===== src/rtl/score_argmax.sv =====
// Signed argmax over a latched packed score vector, scanning one class per cycle.
// Result and done pulse land NUM_CLASSES-1 edges after the accepting edge; start is ignored while busy.
module score_argmax #(
    parameter int NUM_CLASSES = 10,
    parameter int SCORE_WIDTH = 26,
    parameter int IDX_WIDTH   = 4
) (
    input  logic                               clk,
    input  logic                               GlobalReset,
    input  logic [NUM_CLASSES*SCORE_WIDTH-1:0] value,
    input  logic                               start,
    output logic                               busy,
    output logic                               done,
    output logic [IDX_WIDTH-1:0]               class_idx,
    output logic [SCORE_WIDTH-1:0]             max_score
);

    typedef enum logic {IDLE = 1'b0, SCAN = 1'b1} state_t;

    localparam logic [IDX_WIDTH-1:0] LAST_IDX = IDX_WIDTH'(NUM_CLASSES - 1);

    state_t                             state_q, state_d;
    logic [NUM_CLASSES*SCORE_WIDTH-1:0] vec_q, vec_d;
    logic [SCORE_WIDTH-1:0]             work_max_q, work_max_d;
    logic [IDX_WIDTH-1:0]               work_idx_q, work_idx_d;
    logic [IDX_WIDTH-1:0]               cnt_q, cnt_d;
    logic                               busy_q, busy_d;
    logic                               done_q, done_d;
    logic [IDX_WIDTH-1:0]               class_idx_q, class_idx_d;
    logic [SCORE_WIDTH-1:0]             max_score_q, max_score_d;

    logic [SCORE_WIDTH-1:0]             cur_score;
    logic [SCORE_WIDTH-1:0]             cand_max;
    logic [IDX_WIDTH-1:0]               cand_idx;

    always_comb begin
        cur_score = '0;
        for (int k = 0; k < NUM_CLASSES; k++) begin
            if (cnt_q == IDX_WIDTH'(k)) begin
                cur_score = vec_q[k*SCORE_WIDTH +: SCORE_WIDTH];
            end
        end
    end

    // Strict greater-than: on a tie the earlier (lower) index is kept.
    always_comb begin
        cand_max = work_max_q;
        cand_idx = work_idx_q;
        if ($signed(cur_score) > $signed(work_max_q)) begin
            cand_max = cur_score;
            cand_idx = cnt_q;
        end
    end

    always_comb begin
        state_d     = state_q;
        vec_d       = vec_q;
        work_max_d  = work_max_q;
        work_idx_d  = work_idx_q;
        cnt_d       = cnt_q;
        busy_d      = busy_q;
        done_d      = 1'b0;
        class_idx_d = class_idx_q;
        max_score_d = max_score_q;

        case (state_q)
            IDLE: begin
                if (start) begin
                    vec_d = value;
                    if (NUM_CLASSES == 1) begin
                        class_idx_d = '0;
                        max_score_d = value[SCORE_WIDTH-1:0];
                        done_d      = 1'b1;
                    end else begin
                        work_max_d = value[SCORE_WIDTH-1:0];
                        work_idx_d = '0;
                        cnt_d      = IDX_WIDTH'(1);
                        busy_d     = 1'b1;
                        state_d    = SCAN;
                    end
                end
            end
            SCAN: begin
                work_max_d = cand_max;
                work_idx_d = cand_idx;
                cnt_d      = cnt_q + IDX_WIDTH'(1);
                if (cnt_q == LAST_IDX) begin
                    class_idx_d = cand_idx;
                    max_score_d = cand_max;
                    done_d      = 1'b1;
                    busy_d      = 1'b0;
                    cnt_d       = '0;
                    state_d     = IDLE;
                end
            end
            default: state_d = IDLE;
        endcase
    end

    always_ff @(posedge clk) begin
        if (GlobalReset) begin
            state_q     <= IDLE;
            vec_q       <= '0;
            work_max_q  <= '0;
            work_idx_q  <= '0;
            cnt_q       <= '0;
            busy_q      <= 1'b0;
            done_q      <= 1'b0;
            class_idx_q <= '0;
            max_score_q <= '0;
        end else begin
            state_q     <= state_d;
            vec_q       <= vec_d;
            work_max_q  <= work_max_d;
            work_idx_q  <= work_idx_d;
            cnt_q       <= cnt_d;
            busy_q      <= busy_d;
            done_q      <= done_d;
            class_idx_q <= class_idx_d;
            max_score_q <= max_score_d;
        end
    end

    assign busy      = busy_q;
    assign done      = done_q;
    assign class_idx = class_idx_q;
    assign max_score = max_score_q;

endmodule


===== config.mk =====
export PLATFORM = ihp-sg13g2
export DESIGN_NAME = score_argmax
export DESIGN_NICKNAME = d
export VERILOG_FILES = /design/src/rtl/score_argmax.sv
export SDC_FILE = /design/constraint.sdc
export NUM_CORES = 1
export LEC_CHECK = 0
export BUFFER_PORTS_ARGS = -buffer_cell sg13g2_buf_2
export CAP_MARGIN = 15
export CORE_MARGIN = 17
export CORE_UTILIZATION = 40
export CTS_CLUSTER_DIAMETER = 60
export DETAILED_ROUTE_END_ITERATION = 8
export GPL_TIMING_DRIVEN = 0
export SLEW_MARGIN = 40
export SYNTH_ARGS = -nofsm -noshare
export SYNTH_HDL_FRONTEND = slang
export SYNTH_SLANG_ARGS = --single-unit

===== constraint.sdc =====
create_clock -name clk -period 3.4 [get_ports clk]
set_clock_uncertainty 0.2 [all_clocks]
set_input_delay 0.68 -clock clk [delete_from_list [all_inputs] [get_ports clk]]
set_output_delay 0.68 -clock clk [all_outputs]
set_load 0.1 [all_outputs]

==> results of run 1 <==
critical path: stages, from the launching register on:
cell and delay (ns):
dfrbpq_2 0.19, buf_8 0.09, buf_16 0.08, buf_8 0.09
buf_16 0.08, buf_8 0.10, buf_16 0.09, buf_8 0.10
and2_1 0.08, a21oi_2 0.08, a21oi_2 0.08, nor4_2 0.14
buf_2 0.14, xor2_1 0.12, nand4_1 0.13, buf_4 0.12
nor4_2 0.19, a221oi_1 0.13, buf_4 0.11, a221oi_1 0.17
buf_4 0.18, buf_16 0.08, buf_16 0.07, mux2_2 0.18
buf_2 0.09, o21ai_1 0.09
state kept, by name (all words and copies together) (netlist names):
signal      cells
vec_q         260
max_score      26
work_max_q     26
class_idx       4
cnt_q           4
work_idx_q      4
busy            1
done            1
state_q         1
cells in the mapped netlist, drive strengths merged:
library cell,count
nand2,599
dfrbpq,327
a21oi,304
buf,202
o21ai,93
mux2,92
nand3,74
inv,53
nor2,48
a22oi,40
a221oi,36
and2,28
nor2b,23
nand3b,21
nor3,21
a21o,17
nand2b,15
xnor2,13
or2,12
and3,11
nor4,11
nand4,10
and4,6
or3,4
or4,4
xor2,3
mux4,2
tiehi,1
worst min path at each step:
stage / start / end / slack [ns] / depth (start not counted)
after floorplan: vec_q[104]$_SDFFE_PP0P_ / vec_q[104]$_SDFFE_PP0P_ / 0.08 / 2
after global placement: class_idx[3]$_SDFFE_PP0P_ / class_idx[3]$_SDFFE_PP0P_ / 0.07 / 2
after detailed placement: max_score[22]$_SDFFE_PP0P_ / max_score[22]$_SDFFE_PP0P_ / 0.08 / 2
after CTS: max_score[22]$_SDFFE_PP0P_ / max_score[22]$_SDFFE_PP0P_ / 0.08 / 2
after global routing: max_score[8]$_SDFFE_PP0P_ / max_score[8]$_SDFFE_PP0P_ / 0.1 / 2
final: max_score[22]$_SDFFE_PP0P_ / max_score[22]$_SDFFE_PP0P_ / 0.08 / 2
cell type report:
class	count	area (sq um)
fill	4637	38070
sequential	327	16020
multi-input combinational	1487	14100
timing repair buffer	483	4625
clock buffer	65	2883
buffer	201	2382
tie	327	2373
inverter	53	290.3
clock inverter	11	78.02
metrics by stage:
| stage | setup TNS (ns) | cell area (sq um) |
|---|---|---|
| after floorplan | 0 | 34970 |
| after global placement | 0 | 37620 |
| after detailed placement | -71.43 | 38670 |
| after CTS | 0 | 42180 |
| after global routing | -0.08770 | 42760 |
| final | 0 | 42760 |
kinds of logic (layout without fill, tap and decap cells):
family / Yosys count / count (layout)
buffers and inverters: 255 / 813
muxes: 94 / 94
and+or+nand+nor: 887 / 887
other: 1 / 327
DFF: 327 / 327
AOI/OAI and AO/OA: 490 / 490
xor gates and xnor gates: 16 / 16
metal layers:
metal,vias to the layer above,global-route usage [%]
Metal5,-,0.2274
Metal4,61,2.200
Metal3,950,21.58
Metal2,8255,31.73
Metal1,8698,-
power by group through the flow:
stage / Clock, W / Combinational (W) / Sequential, W
2_1_floorplan: 0 / 0.000764 / 0.00554
3_3_place_gp: 0 / 0.00115 / 0.00558
3_5_place_dp: 0 / 0.00124 / 0.00559
4_1_cts: 0.00402 / 0.00130 / 0.00555
5_1_grt: 0.00416 / 0.00149 / 0.00556
6_report: 0.00403 / 0.00140 / 0.00555
what timing repair did:
action                                  4_1_cts  5_1_grt
hold buffers                                  0        0
endpoints found under the hold margin         0        0
setup buffers                                19       24
pin swaps                                    15       29
resized for setup                            86       52
endpoints found under the setup margin       58       50
==> metrics.md, run 1 <==
| Metric | Value |
|---|---|
| Largest cells by area after synthesis | dfrbpq_1 (49%), nand2_1 (13%), a21oi_1 (8.4%) |
| Fin util | 52.90% |
| Max_cap viols | 0 |
| First-pass GRT wire length | 150.3 mm |
| Worst r2r src | cnt_q[2]$_SDFFE_PP0P_ |
| Global Route Usage Sum | about 14% |
| Number of global-route vias before repair | ~18000 |
| Starting density of the core | around two fifths |
| Metal4 wire len | between 10 and 15 mm |
| Yosys warns | 1 |
| Worst setup SP type | flop |
| Mean area per synthesized cell | around 16 sq um |
| Fin cells | approximately 3000 |
| Drt drc | 0 |
| Worst setup margin | just under 0.06 ns |
| IO Pins | 295 |
| Port Buf Inserts | slightly below 300 |
| CTS buffer count | 57 |
| Critical Path Sink | max_score[24]$_SDFFE_PP0P_ |
| Setup CP Type | reg -> reg |
| Initial antenna violation count | 1 |
| Synth cell types | 40 |
| RR Endpoint | max_score[24]$_SDFFE_PP0P_ |
| Vias/cell | 6.081 |
| P_sw | approximately 0.0022 W |
| Via Count | approximately 18000 |
| Routed wire per std cell | about 37 microns |
| Hold crit path type | reg -> reg |
| Worst vdd ir | 17660 uV |
| Die H | ~320 microns |
| Pre-antenna DRT Iters | 5 |
| Critical path fanouts, max | 8 |
| R2R setup slack | 0.06 ns |
| Post-synthesis compound-gate area fraction | between 10% and 20% |
| Share of layout cells above drive strength 1 | roughly 18% |
| R2r worst-path depth | 25 |
| Status | finished clean |
| Worst EP required | approximately 3.3 ns |
| Final hold violation count | 0 |
| Antenna viol nets, final | 0 |
| #FFs+latches synth | between 300 and 400 |
| CP startpoint | cnt_q[2]$_SDFFE_PP0P_ |
| WHS | 0.07799 ns |
| Number of diodes | 0 |
| Wl on Metal2 | 50.56 mm |
| Hpwl dp | a little over 90 mm |
| Highest clock rate | between 200 and 300 MHz |
| Post-synthesis cell count | approximately 2100 |
| CTS Root Cell | buf_16 |
| Seq/Total Area, Yosys | 49.13% |
| Routed wl Metal3 | between 40 and 50 mm |
| CTS H-tree lvls | 3 |
| Pwr per Cell Area | between 200 and 300 nW/um^2 |
| Placeable Area | 80830 sq um |
| GP Congestion | 0.5923 |
| Switching share of total power | between 10% and 20% |
| Final #Nets | 3200 |
| Leakage | 2631 nW |
| CTS clk-pin slew, worst paths | around 0.030 ns |
| Die width | around 320 microns |
| Top routing layer used | Metal5 |
| Final Max Tran Viols | 0 |
| Largest family of logic cells by synthesized area | simple AND/OR/NAND/NOR gates |
| Mux contribution to synthesized area | ~5.4% |
| Gate power share | 12.7% |
| Fin crit share | between 90% and 100% |
| Synth top area share | around 50% |
| Most common cell after layout, fill and taps aside | nand2_1 |
| Final setup vio count | 0 |
| Final Power | 0.01098 W |
| Largest net degree at the start of global routing | 11 |
| Clock Latency Late Sink | roughly 0.28 ns |
| CTS tree | built |
| Placed Cells | approximately 2800 |
| Number of DRC markers in iteration 0 | approximately 1600 |
| Tapcell count | 0 |
| Max transition margin | 80.51% |
| GRT Residual Overflow | 0 |
| Die area | between 100000 and 150000 sq um |
| Internal power | slightly below 0.009 W |
| Worst endpoint data arrival time | 3.29 ns |
| Clk buf depth | 3 |
| Area Overhead vs Synth | 31.13% |
| Sequential share of power | about half |
| Simple-Gate Fraction of Synth Area | roughly 22% |
| Synth area leader | dfrbpq_1 |
| Rows | between 70 and 80 |
| Clk pwr share | 36.7% |
| WL final | 109.8 mm |
| Synthesized cell area | 32610 sq um |
| Min Tclk post-route | approximately 3.3 ns |
| XOR/XNOR Fraction of Synth Area | less than 1% |
| Slew at the pin with the worst max-slew slack | approximately 0.49 ns |
| Pins over their fanout limit | 0 |
| Most frequent cells in the layout | nand2_1 (596), tiehi (327), buf_2 (325) |
| Post-Place Setup Slack | -1.588 ns |
| Clock sink count | approximately 330 |
| Setup crit end kind | flop |
(Power assumes the default switching activity.)
==> inputs of run 2 (changes only) <==
Settings changed: CORE_ASPECT_RATIO set to 1.25.
==> run 2 against run 1 <==
  * Combinational power is essentially flat
  * Global-route usage is essentially flat
  * Clock power shrank 2%
  * Wire length shrank 0.64%
  * Sequential share of layout area grew 0.11 points
  * Largest power group unchanged
  * Final area shrank 0.32%
  * Worst hold slack gained 0.0011 ns
  * Fmax grew 0.99%
  * Clock-buffer cell count shrank 3
  * Critical endpoint is now work_max_q[15]$_SDFFE_PP0P_
==> metrics.md, run 2 (synthesis results as in run 1) <==
| Metric | Value |
|---|---|
| Slowest stage delay, CP | 0.25 ns |
| IO Pins | 295 |
| R2r worst-path depth | 21 |
| Instance count on the critical path | 21 |
| CTS buffer count | 56 |
| Crit-path cells | buf_8, buf_16, buf_2, nor2_1, buf_1, a22oi_1, buf_2, a21o_1, a22oi_1, nand4_1, buf_4, nor4_2, a221oi_1, buf_4, a221oi_1, buf_4, buf_8, buf_16, buf_16, mux2_2, a221oi_1 |
| Clk buf depth | 3 |
| Global Route Usage Sum | a little over an eighth |
| Fin crit share | 97.33% |
| Worst vdd ir | between 8000 and 9000 uV |
| Port Buf Inserts | 292 |
| Via Count | 18131 |
| GRT Residual Overflow | 0 |
| Hold crit path type | reg -> reg |
| Worst setup margin | between 0.09 and 0.1 ns |
| Final #Nets | 3201 |
| Number of DRC markers in iteration 0 | between 1000 and 1500 |
| Min Tclk post-route | around 3.3 ns |
| Slew at the pin with the worst max-slew slack | ~0.47 ns |
| Final Max Tran Viols | 0 |
| Fillers | 4569 |
| Hpwl dp | about 92 mm |
| Number of diodes | 0 |
| WL final | about 110 mm |
| First-pass GRT wire length | ~150 mm |
| Max reg flops | 260 |
| CP startpoint | cnt_q[2]$_SDFFE_PP0P_ |
| CTS tree | built |
| Pwr per Cell Area | 254.9 nW/um^2 |
| Most common cell after layout, fill and taps aside | nand2_1 |
| Max_cap viols | 0 |
| Pins over their fanout limit | 0 |
| Tapcell count | 0 |
| Status | finished clean |
| Setup crit end kind | flop |
| Critical path fanouts, max | 8 |
| Area Overhead vs Synth | 30.70% |
| Vias/cell | 6.138 |
| Final setup vio count | 0 |
| Initial antenna violation count | 1 |
| Worst Path Buf+Inv | 11 |
| Slowest cell on crit path | buf_1 |
| Setup CP Type | reg -> reg |
| R2R setup slack | just over 0.09 ns |
| # hold bufs at CTS | 0 |
| CTS clk-pin slew, worst paths | about 0.020 ns |
| Critical Path Sink | work_max_q[15]$_SDFFE_PP0P_ |
| Fin util | 53.30% |
| Die width | 289.4 microns |
| Clock Latency Late Sink | between 0.2 and 0.3 ns |
| Unrepaired setup endpoints after global routing | yes |
| Pre-antenna DRT Iters | 5 |
| Starting density of the core | between 40 and 50% |
| Setup Total Neg Slack | 0 ns |
| Most frequent cells in the layout | nand2_1 (598), buf_2 (328), tiehi (327) |
| Clock sink count | around 330 |
| Area of the multi-input gates | between 10000 and 15000 sq um |
| Largest Register | vec_q |
| Routed wire per std cell | around 37 microns |
| Worst r2r src | cnt_q[2]$_SDFFE_PP0P_ |
| CTS H-tree lvls | 3 |
| Post-Place Setup Slack | -1.232 ns |
| Drt drc | 0 |
| GP Congestion | 0.5731 |
| Worst endpoint data arrival time | around 3.2 ns |
| Worst setup SP type | flop |
| Largest net degree at the start of global routing | 11 |
| Crit-path leading delay family | buffers and inverters |
| Final hold violation count | 0 |
| Share of layout cells above drive strength 1 | between 15 and 20% |
| Max transition margin | about four fifths |
| Die H | ~350 microns |
| Worst EP required | 3.34 ns |
| CTS Root Cell | buf_16 |
| Highest clock rate | between 300 and 400 MHz |
| Number of global-route vias before repair | ~18000 |
| Register area | approximately 16000 sq um |
| Rows | a little over 80 |
| Antenna viol nets, final | 0 |
| Placeable Area | 79970 sq um |
| Leakage | about 2600 nW |
| RR Endpoint | work_max_q[15]$_SDFFE_PP0P_ |
| WHS | between 0.07 and 0.08 ns |
| Die area | about 100000 sq um |
-- run 2: changes by cell type in the layout (fill, tap and decap cells not counted), sizes merged --
| cell | previous run | this run |
|---|---|---|
| inv | 64 | 65 |
| buf | 749 | 748 |
-- run 2: cell type report --
type | instances | share of cell area (%)
multi-input combinational | 1487 | 33.01
sequential | 327 | 37.59
buffer | 201 | 5.479
tie | 327 | 5.568
timing repair buffer | 485 | 10.92
inverter | 53 | 0.6854
clock inverter | 12 | 0.1958
clock buffer | 62 | 6.547
-- run 2: worst min path at each step --
stage / endpoint / slack [ns] / from / cells after the start
2_1_floorplan: vec_q[104]$_SDFFE_PP0P_ / 0.08 / vec_q[104]$_SDFFE_PP0P_ / 2
3_3_place_gp: class_idx[3]$_SDFFE_PP0P_ / 0.07 / class_idx[3]$_SDFFE_PP0P_ / 2
3_5_place_dp: max_score[20]$_SDFFE_PP0P_ / 0.08 / max_score[20]$_SDFFE_PP0P_ / 2
4_1_cts: max_score[20]$_SDFFE_PP0P_ / 0.08 / max_score[20]$_SDFFE_PP0P_ / 2
5_1_grt: max_score[14]$_SDFFE_PP0P_ / 0.1 / max_score[14]$_SDFFE_PP0P_ / 2
6_report: max_score[9]$_SDFFE_PP0P_ / 0.08 / max_score[9]$_SDFFE_PP0P_ / 2
-- run 2: worst register-to-register path, stage delays in order, from the launching register on --
cell and delay [ns]:
dfrbpq_1 0.18, buf_8 0.09, buf_16 0.08, buf_2 0.14, nor2_1 0.07, buf_1 0.25
a22oi_1 0.23, buf_2 0.14, a21o_1 0.11, a22oi_1 0.09, nand4_1 0.15, buf_4 0.12
nor4_2 0.16, a221oi_1 0.11, buf_4 0.10, a221oi_1 0.18, buf_4 0.17, buf_8 0.08
buf_16 0.07, buf_16 0.07, mux2_2 0.20, a221oi_1 0.15
-- run 2: metal layers --
metal	GRT usage [%]	wire length [microns]
Metal3	21.26	47590
Metal2	31.49	49490
Metal4	2.920	11610
Metal5	0.06334	447
-- run 2: power breakdown --
group          internal, W  total [W]  switching, W
combinational     0.000616    0.00137      0.000756
sequential         0.00546    0.00556      0.000101
clock              0.00264    0.00393       0.00129
-- run 2: repair_timing --
action                     4_1_cts  5_1_grt
pin swaps                       21       29
setup endpoints to repair       58       45
setup buffers                   22       23
resized for setup               83       37
-- run 2: per-stage QoR --
| step | area [sq um] | power (W) | instances |
|---|---|---|---|
| final | 42620 | 0.01086 | 2954 |
| after global routing | 42620 | 0.01111 | 2954 |
| after CTS | 42080 | 0.01077 | 2924 |
| after detailed placement | 38640 | 0.006823 | 2828 |
| after global placement | 37620 | 0.006730 | 2688 |
| after floorplan | 34970 | 0.006305 | 2396 |
